===== src/rtl/pass_counter_pkg.sv =====
// pass_counter_pkg
//   Shared definitions for the occupancy counter: the per-channel FSM state
//   encoding and a population-count helper used by the count merge.
package pass_counter_pkg;

    // Encoding 3'd7 is unused; the detector treats it as IDLE.
    typedef enum logic [2:0] {
        ST_IDLE     = 3'd0,
        ST_A_FIRST  = 3'd1,
        ST_B_FIRST  = 3'd2,
        ST_INC      = 3'd3,
        ST_DEC      = 3'd4,
        ST_GLITCH   = 3'd5,
        ST_WAIT_CLR = 3'd6
    } state_t;

    // Widest channel vector the helper accepts (N_CH is limited to 1..8).
    localparam int MAX_CH = 8;

    function automatic logic [3:0] popcount(input logic [MAX_CH-1:0] v);
        logic [3:0] n;
        n = '0;
        for (int i = 0; i < MAX_CH; i++) n = n + {3'b000, v[i]};
        return n;
    endfunction

endpackage


===== src/rtl/pass_counter_if.sv =====
// pass_counter_if
//   Sensor inputs, clear, per-channel pulses and merged status of the
//   occupancy counter.
//   master: drives sensor_a/sensor_b/clear, observes everything else.
//   slave : the counter itself.
interface pass_counter_if #(
    parameter int N_CH  = 2,
    parameter int CNT_W = 8
);
    logic [N_CH-1:0]  sensor_a;
    logic [N_CH-1:0]  sensor_b;
    logic             clear;
    logic [N_CH-1:0]  inc_pulse;
    logic [N_CH-1:0]  dec_pulse;
    logic [N_CH-1:0]  glitch;
    logic [CNT_W-1:0] count;
    logic             full;
    logic             empty;
    logic             overflow;
    logic             underflow;

    modport master (
        output sensor_a, sensor_b, clear,
        input  inc_pulse, dec_pulse, glitch, count, full, empty, overflow, underflow
    );

    modport slave (
        input  sensor_a, sensor_b, clear,
        output inc_pulse, dec_pulse, glitch, count, full, empty, overflow, underflow
    );
endinterface


===== src/rtl/pass_counter_detector.sv =====
// pass_detector
//   One sensor-pair channel: classifies a pass by which sensor rises first.
//   Ports:
//     i_clk, i_rst_n      clock, async active-low reset
//     i_a, i_b            outer / inner sensor (already synchronised)
//     o_inc, o_dec        one-cycle entry / exit pulse
//     o_glitch            one-cycle pulse when both sensors rose together
//   Outputs are pure state decodes, so there is no path from the sensors.
module pass_detector
    import pass_counter_pkg::*;
#(
    parameter int TIMEOUT = 1000
) (
    input  logic i_clk,
    input  logic i_rst_n,
    input  logic i_a,
    input  logic i_b,
    output logic o_inc,
    output logic o_dec,
    output logic o_glitch
);
    localparam int            TW     = $clog2(TIMEOUT);
    localparam logic [TW-1:0] T_LAST = TW'(TIMEOUT - 1);

    state_t        r_state;
    logic [TW-1:0] r_timer;

    always_ff @(posedge i_clk or negedge i_rst_n) begin
        if (!i_rst_n) begin
            r_state <= ST_IDLE;
            r_timer <= '0;
        end else begin
            case (r_state)
                ST_IDLE: begin
                    // A/B_FIRST are only entered from here, so zeroing the
                    // timer while idle clears it on every entry.
                    r_timer <= '0;
                    if (i_a && !i_b)      r_state <= ST_A_FIRST;
                    else if (i_b && !i_a) r_state <= ST_B_FIRST;
                    else if (i_a && i_b)  r_state <= ST_GLITCH;
                end
                ST_A_FIRST: begin
                    if (i_b)                    r_state <= ST_INC;
                    else if (r_timer == T_LAST) r_state <= ST_WAIT_CLR;
                    else                        r_timer <= r_timer + TW'(1);
                end
                ST_B_FIRST: begin
                    if (i_a)                    r_state <= ST_DEC;
                    else if (r_timer == T_LAST) r_state <= ST_WAIT_CLR;
                    else                        r_timer <= r_timer + TW'(1);
                end
                ST_INC, ST_DEC, ST_GLITCH: r_state <= ST_WAIT_CLR;
                // Hold here while either sensor is still covered so a long
                // occlusion cannot retrigger.
                ST_WAIT_CLR: if (!i_a && !i_b) r_state <= ST_IDLE;
                default:     r_state <= ST_IDLE;
            endcase
        end
    end

    assign o_inc    = (r_state == ST_INC);
    assign o_dec    = (r_state == ST_DEC);
    assign o_glitch = (r_state == ST_GLITCH);

endmodule


===== src/rtl/pass_counter.sv =====
// pass_counter
//   Multi-channel occupancy counter. N_CH pass detectors feed a single
//   saturating count with full/empty status and sticky over/underflow.
//   Ports:
//     clk, rst_n   clock, async active-low reset
//     bus (slave)  sensor_a/sensor_b/clear in; inc_pulse/dec_pulse/glitch,
//                  count, full, empty, overflow, underflow out
module pass_counter
    import pass_counter_pkg::*;
#(
    parameter int N_CH      = 2,
    parameter int CNT_W     = 8,
    parameter int MAX_COUNT = 200,
    parameter int TIMEOUT   = 1000
) (
    input  logic           clk,
    input  logic           rst_n,
    pass_counter_if.slave  bus
);
    localparam int DW = $clog2(N_CH + 1) + 1;

    logic [N_CH-1:0]     w_inc;
    logic [N_CH-1:0]     w_dec;
    logic [N_CH-1:0]     w_gl;
    logic [3:0]          w_n_inc;
    logic [3:0]          w_n_dec;
    logic signed [DW-1:0] w_delta;
    int                  w_next;

    logic [CNT_W-1:0]    r_count;
    logic                r_ovf;
    logic                r_unf;

    generate
        for (genvar g = 0; g < N_CH; g++) begin : g_ch
            pass_detector #(.TIMEOUT(TIMEOUT)) u_det (
                .i_clk    (clk),
                .i_rst_n  (rst_n),
                .i_a      (bus.sensor_a[g]),
                .i_b      (bus.sensor_b[g]),
                .o_inc    (w_inc[g]),
                .o_dec    (w_dec[g]),
                .o_glitch (w_gl[g])
            );
        end
    endgenerate

    // Opposite-direction pulses net out before saturation is applied.
    assign w_n_inc = popcount(MAX_CH'(w_inc));
    assign w_n_dec = popcount(MAX_CH'(w_dec));
    assign w_delta = DW'(int'(w_n_inc) - int'(w_n_dec));
    assign w_next  = int'(r_count) + int'(w_delta);

    always_ff @(posedge clk or negedge rst_n) begin
        if (!rst_n) begin
            r_count <= '0;
            r_ovf   <= 1'b0;
            r_unf   <= 1'b0;
        end else if (bus.clear) begin
            // Clear wins and drops this cycle's delta.
            r_count <= '0;
            r_ovf   <= 1'b0;
            r_unf   <= 1'b0;
        end else if (w_next > MAX_COUNT) begin
            r_count <= CNT_W'(MAX_COUNT);
            r_ovf   <= 1'b1;
        end else if (w_next < 0) begin
            r_count <= '0;
            r_unf   <= 1'b1;
        end else begin
            r_count <= CNT_W'(w_next);
        end
    end

    assign bus.inc_pulse = w_inc;
    assign bus.dec_pulse = w_dec;
    assign bus.glitch    = w_gl;
    assign bus.count     = r_count;
    assign bus.full      = (r_count == CNT_W'(MAX_COUNT));
    assign bus.empty     = (r_count == '0);
    assign bus.overflow  = r_ovf;
    assign bus.underflow = r_unf;

endmodule

===== src/flat_wrapper.sv =====
// flat-port wrapper written by rule: the top's interface ports become plain ports
module pass_counter_flat import pass_counter_pkg::*;
#(
    parameter int N_CH      = 2,
    parameter int CNT_W     = 8,
    parameter int MAX_COUNT = 200,
    parameter int TIMEOUT   = 1000
)
  (clk, rst_n, bus_sensor_a, bus_sensor_b, bus_clear, bus_inc_pulse, bus_dec_pulse, bus_glitch, bus_count, bus_full, bus_empty, bus_overflow, bus_underflow);
  pass_counter_if #(.N_CH(N_CH), .CNT_W(CNT_W)) bus_i ();
  input  logic clk;
  input  logic rst_n;
  input wire logic [$bits(bus_i.sensor_a)-1:0] bus_sensor_a;
  input wire logic [$bits(bus_i.sensor_b)-1:0] bus_sensor_b;
  input wire logic [$bits(bus_i.clear)-1:0] bus_clear;
  output wire logic [$bits(bus_i.inc_pulse)-1:0] bus_inc_pulse;
  output wire logic [$bits(bus_i.dec_pulse)-1:0] bus_dec_pulse;
  output wire logic [$bits(bus_i.glitch)-1:0] bus_glitch;
  output wire logic [$bits(bus_i.count)-1:0] bus_count;
  output wire logic [$bits(bus_i.full)-1:0] bus_full;
  output wire logic [$bits(bus_i.empty)-1:0] bus_empty;
  output wire logic [$bits(bus_i.overflow)-1:0] bus_overflow;
  output wire logic [$bits(bus_i.underflow)-1:0] bus_underflow;
  assign bus_i.sensor_a = bus_sensor_a;
  assign bus_i.sensor_b = bus_sensor_b;
  assign bus_i.clear = bus_clear;
  assign bus_inc_pulse = bus_i.inc_pulse;
  assign bus_dec_pulse = bus_i.dec_pulse;
  assign bus_glitch = bus_i.glitch;
  assign bus_count = bus_i.count;
  assign bus_full = bus_i.full;
  assign bus_empty = bus_i.empty;
  assign bus_overflow = bus_i.overflow;
  assign bus_underflow = bus_i.underflow;
  pass_counter #(.N_CH(N_CH), .CNT_W(CNT_W), .MAX_COUNT(MAX_COUNT), .TIMEOUT(TIMEOUT)) u_core (.clk(clk), .rst_n(rst_n), .bus(bus_i));
endmodule

===== config.mk =====
export PLATFORM = asap7
export DESIGN_NAME = pass_counter_flat
export DESIGN_NICKNAME = d
export VERILOG_FILES = /design/src/rtl/pass_counter_pkg.sv /design/src/rtl/pass_counter_if.sv /design/src/rtl/pass_counter_detector.sv /design/src/rtl/pass_counter.sv /design/src/flat_wrapper.sv
export SDC_FILE = /design/constraint.sdc
export NUM_CORES = 1
export LEC_CHECK = 0
export ABC_AREA = 1
export BUFFER_PORTS_ARGS = -buffer_cell BUFx2_ASAP7_75t_R
export CAP_MARGIN = 20
export CORE_MARGIN = 1
export CORE_UTILIZATION = 35
export CORNER = TC
export DETAILED_ROUTE_END_ITERATION = 12
export PLACE_DENSITY_LB_ADDON = 0.05
export SLEW_MARGIN = 5
export SYNTH_ARGS = -nofsm -noshare
export SYNTH_HDL_FRONTEND = slang
export SYNTH_SLANG_ARGS = --single-unit
export TNS_END_PERCENT = 10

===== constraint.sdc =====
# times in ps, capacitances in fF
create_clock -name clk -period 959 [get_ports clk]
set_input_delay 95.9 -clock clk [delete_from_list [all_inputs] [get_ports clk]]
set_output_delay 95.9 -clock clk [all_outputs]
set_load 2 [all_outputs]

==> metrics.md, run 1 <==
| Metric | Value |
|---|---|
| Worst-case reg-to-reg path depth | 15 |
| R2r setup slk | between 400 and 500 ps |
| Final cell utilization of the core | between 30% and 40% |
| Max Cap Viol | 0 |
| TritonCTS clock tree | built |
| Post-synth top flop | DFFASRHQNx1 |
| Fraction of layout cells with a size suffix above 1 | a little under a quarter |
| Final Cell Area | ~50 µm² |
| Synth top area share | between 30 and 40% |
| Sequential element share of the synthesized area | a little under a third |
| Critical path's largest stage delay | slightly below 100 ps |
| Fin. Hold Viols | 0 |
| N_diodes | 0 |
| Core ar. | ~120 µm² |
| Global route total overflow | 0 |
| Synth top area cells | DFFASRHQNx1 (30%), AOI21x1 (6.7%), XOR2x2 (6.4%) |
| Rows | a little over 40 |
| CP cell instances | NOR2x1, NAND2x2, OAI21x1, XOR2x2, INVx1, FAx1, NAND3x1, OAI21x1, AND2x2, NAND2x2, NAND2x1, OAI21x1, OAI21x1, NAND2x2, AOI21x1 |
| Post-CTS Setup Inserts | 0 |
| GRT M4 Usage | around 1.3% |
| Synthesized area | between 40 and 50 µm² |
| Busiest grt layer | M2 |
| CTS Buf Count | 5 |
| Crit Path Class | reg2reg |
| Drt wl/cell | about 1.6 µm |
| Nets | between 400 and 500 |
| Max Fclk | 1960 MHz |
| Count leader, synth | INVx1 |
| Synth-to-Final Area Change | 10.3% |
| Via density | between 6 and 7 |
| Leakage | ~34 nW |
| Crit path required time | around 1000 ps |
| Period utilization | 53.2% |
| Post_cts resized | 0 |
| CP Launch Type | flop |
| Worst-margin pin slew | approximately 160 ps |
| Adder-cell share of the synthesized area | less than 1% |
| Peak supply drop | around 0.0035 V |
| Placer congestion estimate | around 0.52 |
| Count of pins over their slew limit | 0 |
| Fill count | 671 |
| Area post-placement | between 40 and 50 µm² |
| Reg-to-reg startpoint | u_core.g_ch[0].u_det.r_state[1] |
| DR vias | roughly 3100 |
| H-tree depth | 2 |
| Number of global-route vias before repair | approximately 2800 |
| Setup TNS | 0 ps |
| CP max stage cell | DFFASRHQNx1 |
| Post-Layout Cell Count | approximately 500 |
| # hold bufs at CTS | 0 |
| Pin count of the biggest net entering global routing | 37 |
| Starting Density | roughly 36% |
| First-pass GRT wire length | around 1300 µm |
| Iter 0 DRT Violations | 39 |
| Clk root buf | BUFx4 |
| Outcome | completed |
| I/O pin total | 25 |
| Arrival time of the worst setup path | 547 ps |
| GRT M3 Usage | 10.9% |
| Clk pin slew, worst setup/hold paths | between 20 and 25 ps |
| Total die area | about 180 µm² |
| Min-delay src | bus_clear |
| Chip Height | 13.4 µm |
| Post-route ant nets | 0 |
| Flops & latches, synth | 36 |
| Hold Crit Endpoint | u_core.bus.overflow |
| Min Tclk post-route | 510 ps |
| Combinational family with the most area after synthesis | simple AND/OR/NAND/NOR gates |
| Area of the multi-input gates | around 27 µm² |
| Register Area | between 10 and 15 µm² |
| Pwr Density | 8000 nW/µm² |
| DRC errors left | 0 |
| Xor and xnor area share after synthesis | 7.16% |
| Post-synthesis simple-gate area fraction | about a third |
| Yosys warning total | 1 |
| Latest clock arrival within the worst-skew pair | approximately 56 ps |
| Min-Delay Path Class | in2reg |
| Clk_skew | approximately 3.7 ps |
| Clock Sinks | 36 |
| DP Cell Count | around 490 |
| Most frequent CP cell | OAI21x1 |
| HPWL after DPL | roughly 650 µm |
| Reg2Reg Capture Point | u_core.bus.count[6] |
| Rel. slew slack | around half |
| Port buffer count | 24 |
| Critical-path maximum fanout | 8 |
| Synth cell count leaders | INVx1 (57), DFFASRHQNx1 (36), NAND2x1 (30), NOR2x1 (29), AOI21x1 (26) |
| Final setup viols | 0 |
| Synth area leader | DFFASRHQNx1 |
| Drt pass-1 iters | 3 |
| Crit. End Element | flop |
| Synth cell types | 33 |
| Total track usage | 5.79% |
| RSZ-0062 raised after global routing | no |
| Final wirelength | 813 µm |
| Max clock buf depth | 2 |
| Post-synthesis compound-gate area fraction | approximately 21% |
| Async SR Flop Fraction | 100% |
| Avg Cell Area, Syn | ~0.12 µm² |
| Hold path depth | 2 |
| M2 Resource Use GR | around 14% |
| Syn Inst Count | about 360 |
| Die Wd | between 10 and 15 µm |
[power by group]
part / total (W) / leakage [nW] / switching [W] / internal, W
Combinational: 0.000300 / 27.4 / 0.000173 / 0.000127
Clock: 0.0000295 / 0.972 / 0.0000147 / 0.0000148
Sequential: 0.0000697 / 5.50 / 0.0000185 / 0.0000512
[placed cells by master (no fill, tap or decap), drive strengths merged]
| cell | n |
|---|---|
| AOI22 | 2 |
| OA21 | 18 |
| FA | 1 |
| OR5 | 4 |
| OA211 | 2 |
| INV | 60 |
| AND4 | 7 |
| OR3 | 6 |
| OR4 | 3 |
| NOR2 | 33 |
| AND2 | 18 |
| AO21 | 25 |
| DFFASRHQN | 36 |
| TIEHI | 36 |
| NAND2 | 35 |
| AOI21 | 26 |
| AND5 | 3 |
| AO32 | 2 |
| BUF | 31 |
| NAND3 | 7 |
| NOR3 | 5 |
| AND3 | 21 |
| XOR2 | 20 |
| OAI21 | 13 |
[registers in the layout, summed over array words and instances, names as in the netlist]
name	count
u_core.g_ch.u_det.r_timer	20
u_core.bus.count	8
u_core.g_ch.u_det.r_state	6
u_core.bus.overflow	1
u_core.bus.underflow	1
[worst max-delay path, delay by kind of cell (launching register included)]
kind	cells	cell delay [ps]
AO/OA/AOI/OAI	5	115
adder cells (fa/ha/maj)	1	37
buffers and inverters	1	19
AND/OR/NAND/NOR	7	171
XOR/XNOR	1	47
flip-flops	1	98
[per-layer routing]
layer	routed length [µm]	part of all wire [%]
M3	377	46
M4	36	4.4
M7	0	0
M6	0	0
M2	379	47
M5	19	2.3
[logic make-up (layout without fill, tap and decap cells)]
logic type,Yosys count,in the layout
other,1,36
AND/OR/NAND/NOR,142,142
adder cells (fa/ha/maj),1,1
XOR/XNOR,20,20
flip-flops,36,36
buffers and inverters,75,91
AO/OA/AOI/OAI,88,88
[metrics by stage]
step	power, W	setup slack [ps]	hold WS [ps]
floorplan	0.000355	507	56.0
finish	0.000399	449	56.4
global route	0.000419	429	54.8
global placement	0.000374	455	58.1
detailed placement	0.000372	450	58.9
CTS	0.000403	451	54.2
[how the worst max path moves through the flow]
| stage | startpoint | slack (ps) | cells after the start | end |
|---|---|---|---|---|
| after global routing | u_core.g_ch[0].u_det.r_state[1] | 429 | 15 | u_core.bus.count[6] |
| after CTS | u_core.g_ch[0].u_det.r_state[1] | 451 | 15 | u_core.bus.count[6] |
| after detailed placement | u_core.g_ch[0].u_det.r_state[1] | 450 | 15 | u_core.bus.count[6] |
| final | u_core.g_ch[0].u_det.r_state[1] | 449 | 15 | u_core.bus.count[6] |
| after floorplan | u_core.g_ch[0].u_det.r_state[1] | 507 | 16 | u_core.bus.count[3] |
| after global placement | u_core.g_ch[0].u_det.r_state[1] | 455 | 15 | u_core.bus.overflow |
[layout make-up]
type                       instances  share of cell area (%)
sequential                        36                    27.4
tie                               36                    3.16
multi-input combinational        251                    54.2
timing repair buffer              24                    3.51
inverter                          60                    5.38
clock buffer                       7                    1.58
tap                               82                    4.80
Note: power is estimated with default switching activity, not from simulation.
==> run 2: changes to the inputs <==
--- a/config.mk
+++ b/config.mk
@@ -5,7 +5,7 @@
 export SDC_FILE = /design/constraint.sdc
 export NUM_CORES = 1
 export LEC_CHECK = 0
-export ABC_AREA = 1
+export ABC_AREA = 0
 export BUFFER_PORTS_ARGS = -buffer_cell BUFx2_ASAP7_75t_R
 export CAP_MARGIN = 20
 export CORE_MARGIN = 1
==> constraint.sdc (replaced) <==
# times in ps, capacitances in fF
create_clock -name clk -period 514 [get_ports clk]
set_input_delay 51.4 -clock clk [delete_from_list [all_inputs] [get_ports clk]]
set_output_delay 51.4 -clock clk [all_outputs]
set_load 2 [all_outputs]
==> metrics.md, run 2 <==
| Metric | Value |
|---|---|
| Starting Density | 36.2% |
| Synth cell count leaders | DFFASRHQNx1 (36), INVx1 (36), NAND2x1 (22), AO21x1 (20), BUFx2 (18) |
| Leakage | 34.9 nW |
| H-tree depth | 2 |
| Clk_skew | between 6 and 7 ps |
| Crit Path Class | reg2reg |
| Count of pins over their slew limit | 0 |
| Failing checks | setup timing |
| Synth cell types | 37 |
| Final setup viols | 7 |
| Rel. slew slack | 48.2% |
| M2 Routed Length | ~350 µm |
| Syn Inst Count | between 300 and 400 |
| Async SR Flop Fraction | 100% |
| Avg Cell Area, Syn | 0.127 µm² |
| Clock Sinks | 36 |
| Core ar. | about 110 µm² |
| Synth-to-Final Area Change | 20.9% |
| Peak supply drop | 0.00381 V |
| DR vias | 2964 |
| Total die area | 157 µm² |
| TritonCTS clock tree | built |
| Flops & latches, synth | 36 |
| Die Wd | roughly 13 µm |
| CP max stage cell | DFFASRHQNx1 |
| Critical-path maximum fanout | 4 |
| HPWL after DPL | 598 µm |
| Drt pass-1 iters | 2 |
| M3 WL post-DR | about 400 µm |
| Sequential element share of the synthesized area | approximately a third |
| Worst-margin pin slew | approximately 170 ps |
| Max FFs per register | 20 |
| Arrival time of the worst setup path | 567 ps |
| First-pass GRT wire length | ~1300 µm |
| Min Hold Slack | slightly above 9 ps |
| Global route total overflow | 0 |
| I/O pin total | 25 |
| Clk pin slew, worst setup/hold paths | approximately 35 ps |
| Chip Height | ~13 µm |
| DR WL M4 | 41 µm |
| CTS Buf Count | 5 |
| Outcome | finished, violations left |
| Final Power | between 0.0006 and 0.0007 W |
| Max Fclk | ~1900 MHz |
| Pwr Density | 12800 nW/µm² |
| Commonest cells after routing, fill and taps aside | DFFASRHQNx1 (36), TIEHIx1 (36), INVx1 (35) |
| Iter 0 DRT Violations | 62 |
| Fraction of layout cells with a size suffix above 1 | 34.7% |
| CP Launch Type | flop |
| Via density | around 6.4 |
| RSZ-0062 raised after global routing | yes |
| Placer congestion estimate | ~0.54 |
| Period utilization | 104% |
| Synth top area share | a little over a third |
| Crit path required time | approximately 550 ps |
| Number of global-route vias before repair | 2691 |
| DRC errors left | 0 |
| Fin. Hold Viols | 0 |
| Final setup margin | -18.7 ps |
| Clk root buf | BUFx2 |
| Setup TNS | -116 ps |
| R2r setup slk | -19 ps |
| Max clock buf depth | 2 |
| Synth top area cells | DFFASRHQNx1 (35%), NAND2x1 (4.9%), AO21x1 (4.5%) |
| Pin count of the biggest net entering global routing | 37 |
| Rows | 38 |
| N_diodes | 0 |
| Final wirelength | roughly 800 µm |
| Min-Delay Path Class | in2reg |
| Critical path's largest stage delay | 80 ps |
| Synthesized area | just under 40 µm² |
| Max Cap Viol | 0 |
| Crit. End Element | flop |
| Drt wl/cell | between 1.5 and 2 µm |
| Latest clock arrival within the worst-skew pair | approximately 56 ps |
| Most flop-heavy register | u_core.g_ch.u_det.r_timer |
| Total track usage | under 10% |
| Post-route ant nets | 0 |
| CP cell instances | BUFx3, BUFx3, OR5x1, AND3x1, FAx1, INVx1, OR4x1, OR4x1, AO21x1, AND2x4, OA33x2, OA211x2, OA211x2, AOI211x1 |
| Yosys warning total | 1 |
| Port buffer count | 24 |
| Post-synth top flop | DFFASRHQNx1 |
| Synth area leader | DFFASRHQNx1 |
| Nets | ~390 |
| Min Tclk post-route | between 500 and 600 ps |
[run 2: cell count changes after synthesis, sizes merged, moves of 4 or more]
cell / previous run / this run
XNOR2: 0 / 4
NOR3: 5 / 0
XOR2: 20 / 3
AO22: 0 / 6
OR3: 6 / 16
OR2: 0 / 12
NOR2: 33 / 11
AOI21: 26 / 8
OR4: 3 / 12
NAND3: 7 / 1
BUF: 15 / 22
INV: 60 / 37
NAND2: 35 / 22
AO21: 25 / 20
[run 2: metrics by stage]
stage	cell area, µm²	utilization [%]	std cells	worst slack, ps
finish	47.0	43.8	462	-18.7
global route	47.0	43.8	462	-29.9
CTS	46.2	43.0	455	-15.0
detailed placement	45.2	42.1	446	-13.6
global placement	45.2	42.1	446	-7.32
floorplan	40.6	-	342	-40.9
[run 2: path summary, 6_finish.rpt]
kind / from / endpoint / depth (start not counted)
min: bus_clear / u_core.bus.count[3] / 2
max in group asynchronous: rst_n / u_core.bus.overflow / 1
max reg2reg: u_core.g_ch[1].u_det.r_state[0] / u_core.bus.count[3] / 14
min reg2reg: u_core.g_ch[1].u_det.r_timer[3] / u_core.g_ch[1].u_det.r_timer[3] / 1
max: u_core.g_ch[1].u_det.r_state[0] / u_core.bus.count[3] / 14
min in group asynchronous: rst_n / u_core.g_ch[0].u_det.r_state[1] / 1
[run 2: kinds of logic (layout without fill, tap and decap cells)]
family / after synthesis / after routing / share of synthesized area, %
other: 1 / 36 / 0.112
AOI/OAI and AO/OA: 82 / 82 / 24.4
and+or+nand+nor: 121 / 121 / 28.6
xor gates and xnor gates: 7 / 7 / 2.88
adders and majority gates: 1 / 1 / 0.524
DFF: 36 / 36 / 35.1
buffers and inverters: 59 / 103 / 8.46
[run 2: area by class of cell]
cell class,instances,area [µm²]
repair buffers,58,4.78
inverters,37,1.65
well taps,76,2.22
clock buffers,7,0.773
flip-flops and latches,36,13.6
clock inverters,1,0.102
multi-input cells,211,22.3
fillers,601,60.4
tie cells,36,1.57
[run 2: report_power, final]
part           switching, W  internal, W
Clock             0.0000303    0.0000274
Combinational      0.000193     0.000209
Sequential        0.0000387     0.000105
[run 2: what timing repair did]
action	CTS	global route
setup buffers	1	7
endpoints found under the setup margin	7	8
resized for setup	0	4
pin swaps	4	12
hold buffers	0	0
[run 2: per-layer routing]
metal	vias up	share of wire [%]	track usage [%]
M4	17	5.1	1.76
M5	0	1.8	1.51
M1	1182	-	-
M7	-	0	0
M3	92	49	12.2
M2	1673	43	14.3
M6	0	0	0
[run 2: critical path: cells and delay by family (launching register included)]
kind                     cells  cell delay, ps
AND/OR/NAND/NOR              5             183
buffers and inverters        3              65
AO/OA/AOI/OAI                5             158
adder cells (fa/ha/maj)      1              27
flip-flops                   1              80
==> run 3: changes to the inputs <==
--- a/config.mk
+++ b/config.mk
@@ -5,7 +5,6 @@
 export SDC_FILE = /design/constraint.sdc
 export NUM_CORES = 1
 export LEC_CHECK = 0
-export ABC_AREA = 0
 export BUFFER_PORTS_ARGS = -buffer_cell BUFx2_ASAP7_75t_R
 export CAP_MARGIN = 20
 export CORE_MARGIN = 1
==> constraint.sdc (replaced) <==
# times in ps, capacitances in fF
create_clock -name clk -period 627 [get_ports clk]
set_input_delay 62.7 -clock clk [delete_from_list [all_inputs] [get_ports clk]]
set_output_delay 62.7 -clock clk [all_outputs]
set_load 2 [all_outputs]
==> metrics.md, run 3 (same netlist as run 2, synthesis figures left out) <==
| Metric | Value |
|---|---|
| Outcome | completed |
| Arrival time of the worst setup path | approximately 620 ps |
| I/O pin total | 25 |
| TritonCTS clock tree | built |
| HPWL after DPL | just under 600 µm |
| Count of pins over their slew limit | 0 |
| Fill count | ~600 |
| Fin. Hold Viols | 0 |
| Max clock buf depth | 2 |
| Pin count of the biggest net entering global routing | 37 |
| Min-Delay Path Class | in2reg |
| Leakage | approximately 29 nW |
| Period utilization | 93.3% |
| Final Cell Area | between 40 and 50 µm² |
| Max Fclk | ~1700 MHz |
| Total track usage | 5.97% |
| Die Wd | approximately 13 µm |
| Drt wl/cell | about 1.8 µm |
| Nets | ~360 |
| Post-route ant nets | 0 |
| N_diodes | 0 |
| Most flop-heavy register | u_core.g_ch.u_det.r_timer |
| Post_cts resized | 0 |
| Crit. End Element | flop |
| Latest clock arrival within the worst-skew pair | 55 ps |
| Total die area | around 160 µm² |
| Clock Sinks | 36 |
| Number of global-route vias before repair | 2617 |
| R2r setup slk | 42 ps |
| Max Cap Viol | 0 |
| Global route total overflow | 0 |
| Area post-placement | ~43 µm² |
| Fraction of layout cells with a size suffix above 1 | 28.0% |
| Synth-to-Final Area Change | 11.9% |
| Starting Density | roughly 36% |
| Iter 0 DRT Violations | 67 |
| Min Tclk post-route | 585 ps |
| Port buffer count | 24 |
| Crit Path Class | reg2reg |
| Chip Height | between 10 and 15 µm |
| Drt pass-1 iters | 3 |
| CTS Buf Count | 5 |
| DR vias | ~2800 |
| Clk root buf | BUFx2 |
| Worst-margin pin slew | 169 ps |
| Final Power | around 0.00044 W |
| # hold bufs at CTS | 0 |
| RSZ-0062 raised after global routing | no |
| Rows | 38 |
| Clk_skew | around 6.4 ps |
| CP max stage cell | DFFASRHQNx1 |
| Pwr Density | roughly 10000 nW/µm² |
| Via density | approximately 6.5 |
| Final setup viols | 0 |
| Core ar. | ~110 µm² |
| Clk pin slew, worst setup/hold paths | 41 ps |
| DRC errors left | 0 |
| CP cell instances | AND2x2, NAND2x1, INVx1, OR3x1, AO21x1, FAx1, INVx1, OR4x1, OR4x1, AO21x1, AND2x2, OA33x2, OA211x2, OA211x2, AOI211x1 |
| Commonest cells after routing, fill and taps aside | INVx1 (36), DFFASRHQNx1 (36), TIEHIx1 (36) |
| Crit path required time | between 600 and 700 ps |
| Peak supply drop | 0.00334 V |
| Critical-path maximum fanout | 12 |
| Critical path's largest stage delay | between 100 and 150 ps |
| Max FFs per register | 20 |
| H-tree depth | 2 |
| Post-CTS Setup Inserts | 0 |
| Final wirelength | about 770 µm |
| Rel. slew slack | 47.3% |
| Setup TNS | 0 ps |
| CP Launch Type | flop |
| First-pass GRT wire length | between 1000 and 1500 µm |
| Placer congestion estimate | about 0.52 |
==> run 3: worst max-delay path, delay by kind of cell, from the launching register on <==
family / cells / cell delay (ps)
compound gates: 6 / 187
flops: 1 / 100
simple gates: 6 / 208
buf+inv: 2 / 39
fa+ha+maj: 1 / 28
==> run 3: layout make-up <==
cell class / instances / area, µm² / area share [%]
Clock buffer: 5 / 0.365 / 0.836
Timing Repair Buffer: 26 / 1.92 / 4.42
Inverter: 37 / 1.63 / 3.75
Sequential cell: 36 / 13.6 / 31.3
Clock inverter: 3 / 0.277 / 0.636
Tie cell: 36 / 1.57 / 3.61
Tap cell: 76 / 2.22 / 5.09
Multi-Input combinational cell: 211 / 21.9 / 50.4
==> run 3: final timing paths <==
kind,from,to,cells past startpoint
min in group asynchronous,rst_n,u_core.g_ch[0].u_det.r_state[2],1
max in group asynchronous,rst_n,u_core.bus.count[6],1
hold / removal,bus_clear,u_core.bus.count[3],2
hold reg to reg,u_core.g_ch[1].u_det.r_timer[3],u_core.g_ch[1].u_det.r_timer[3],1
setup reg to reg,u_core.g_ch[1].u_det.r_state[1],u_core.bus.count[3],15
setup / recovery,u_core.g_ch[1].u_det.r_state[1],u_core.bus.count[3],15
==> run 3: routing by layer <==
layer,up-vias,routed length (µm),global-route usage [%]
M4,17,33,1.46
M7,-,0,0
M1,1118,-,-
M2,1571,335,14.0
M3,95,386,12.2
M6,0,0,0
M5,0,14,1.36
==> run 3: power breakdown <==
| part | internal (W) | switching, W | total [W] | leakage [nW] |
|---|---|---|---|---|
| Combinational | 0.000142 | 0.000141 | 0.000283 | 22.7 |
| Clock | 0.0000108 | 0.0000267 | 0.0000375 | 0.674 |
| Sequential | 0.0000857 | 0.0000388 | 0.000125 | 5.64 |
| Total | 0.000238 | 0.000207 | 0.000445 | 29.1 |
==> run 3: stage by stage <==
stage                     hold WS (ps)  util [%]  instances  worst slack [ps]
after global placement            60.8      39.9        422              51.2
final                             19.0      40.5        430              42.1
after floorplan                   41.5         -        342              68.0
after global routing              15.8      40.5        430              25.9
after CTS                         17.0      40.5        430              43.0
after detailed placement          61.1      39.9        422              50.3
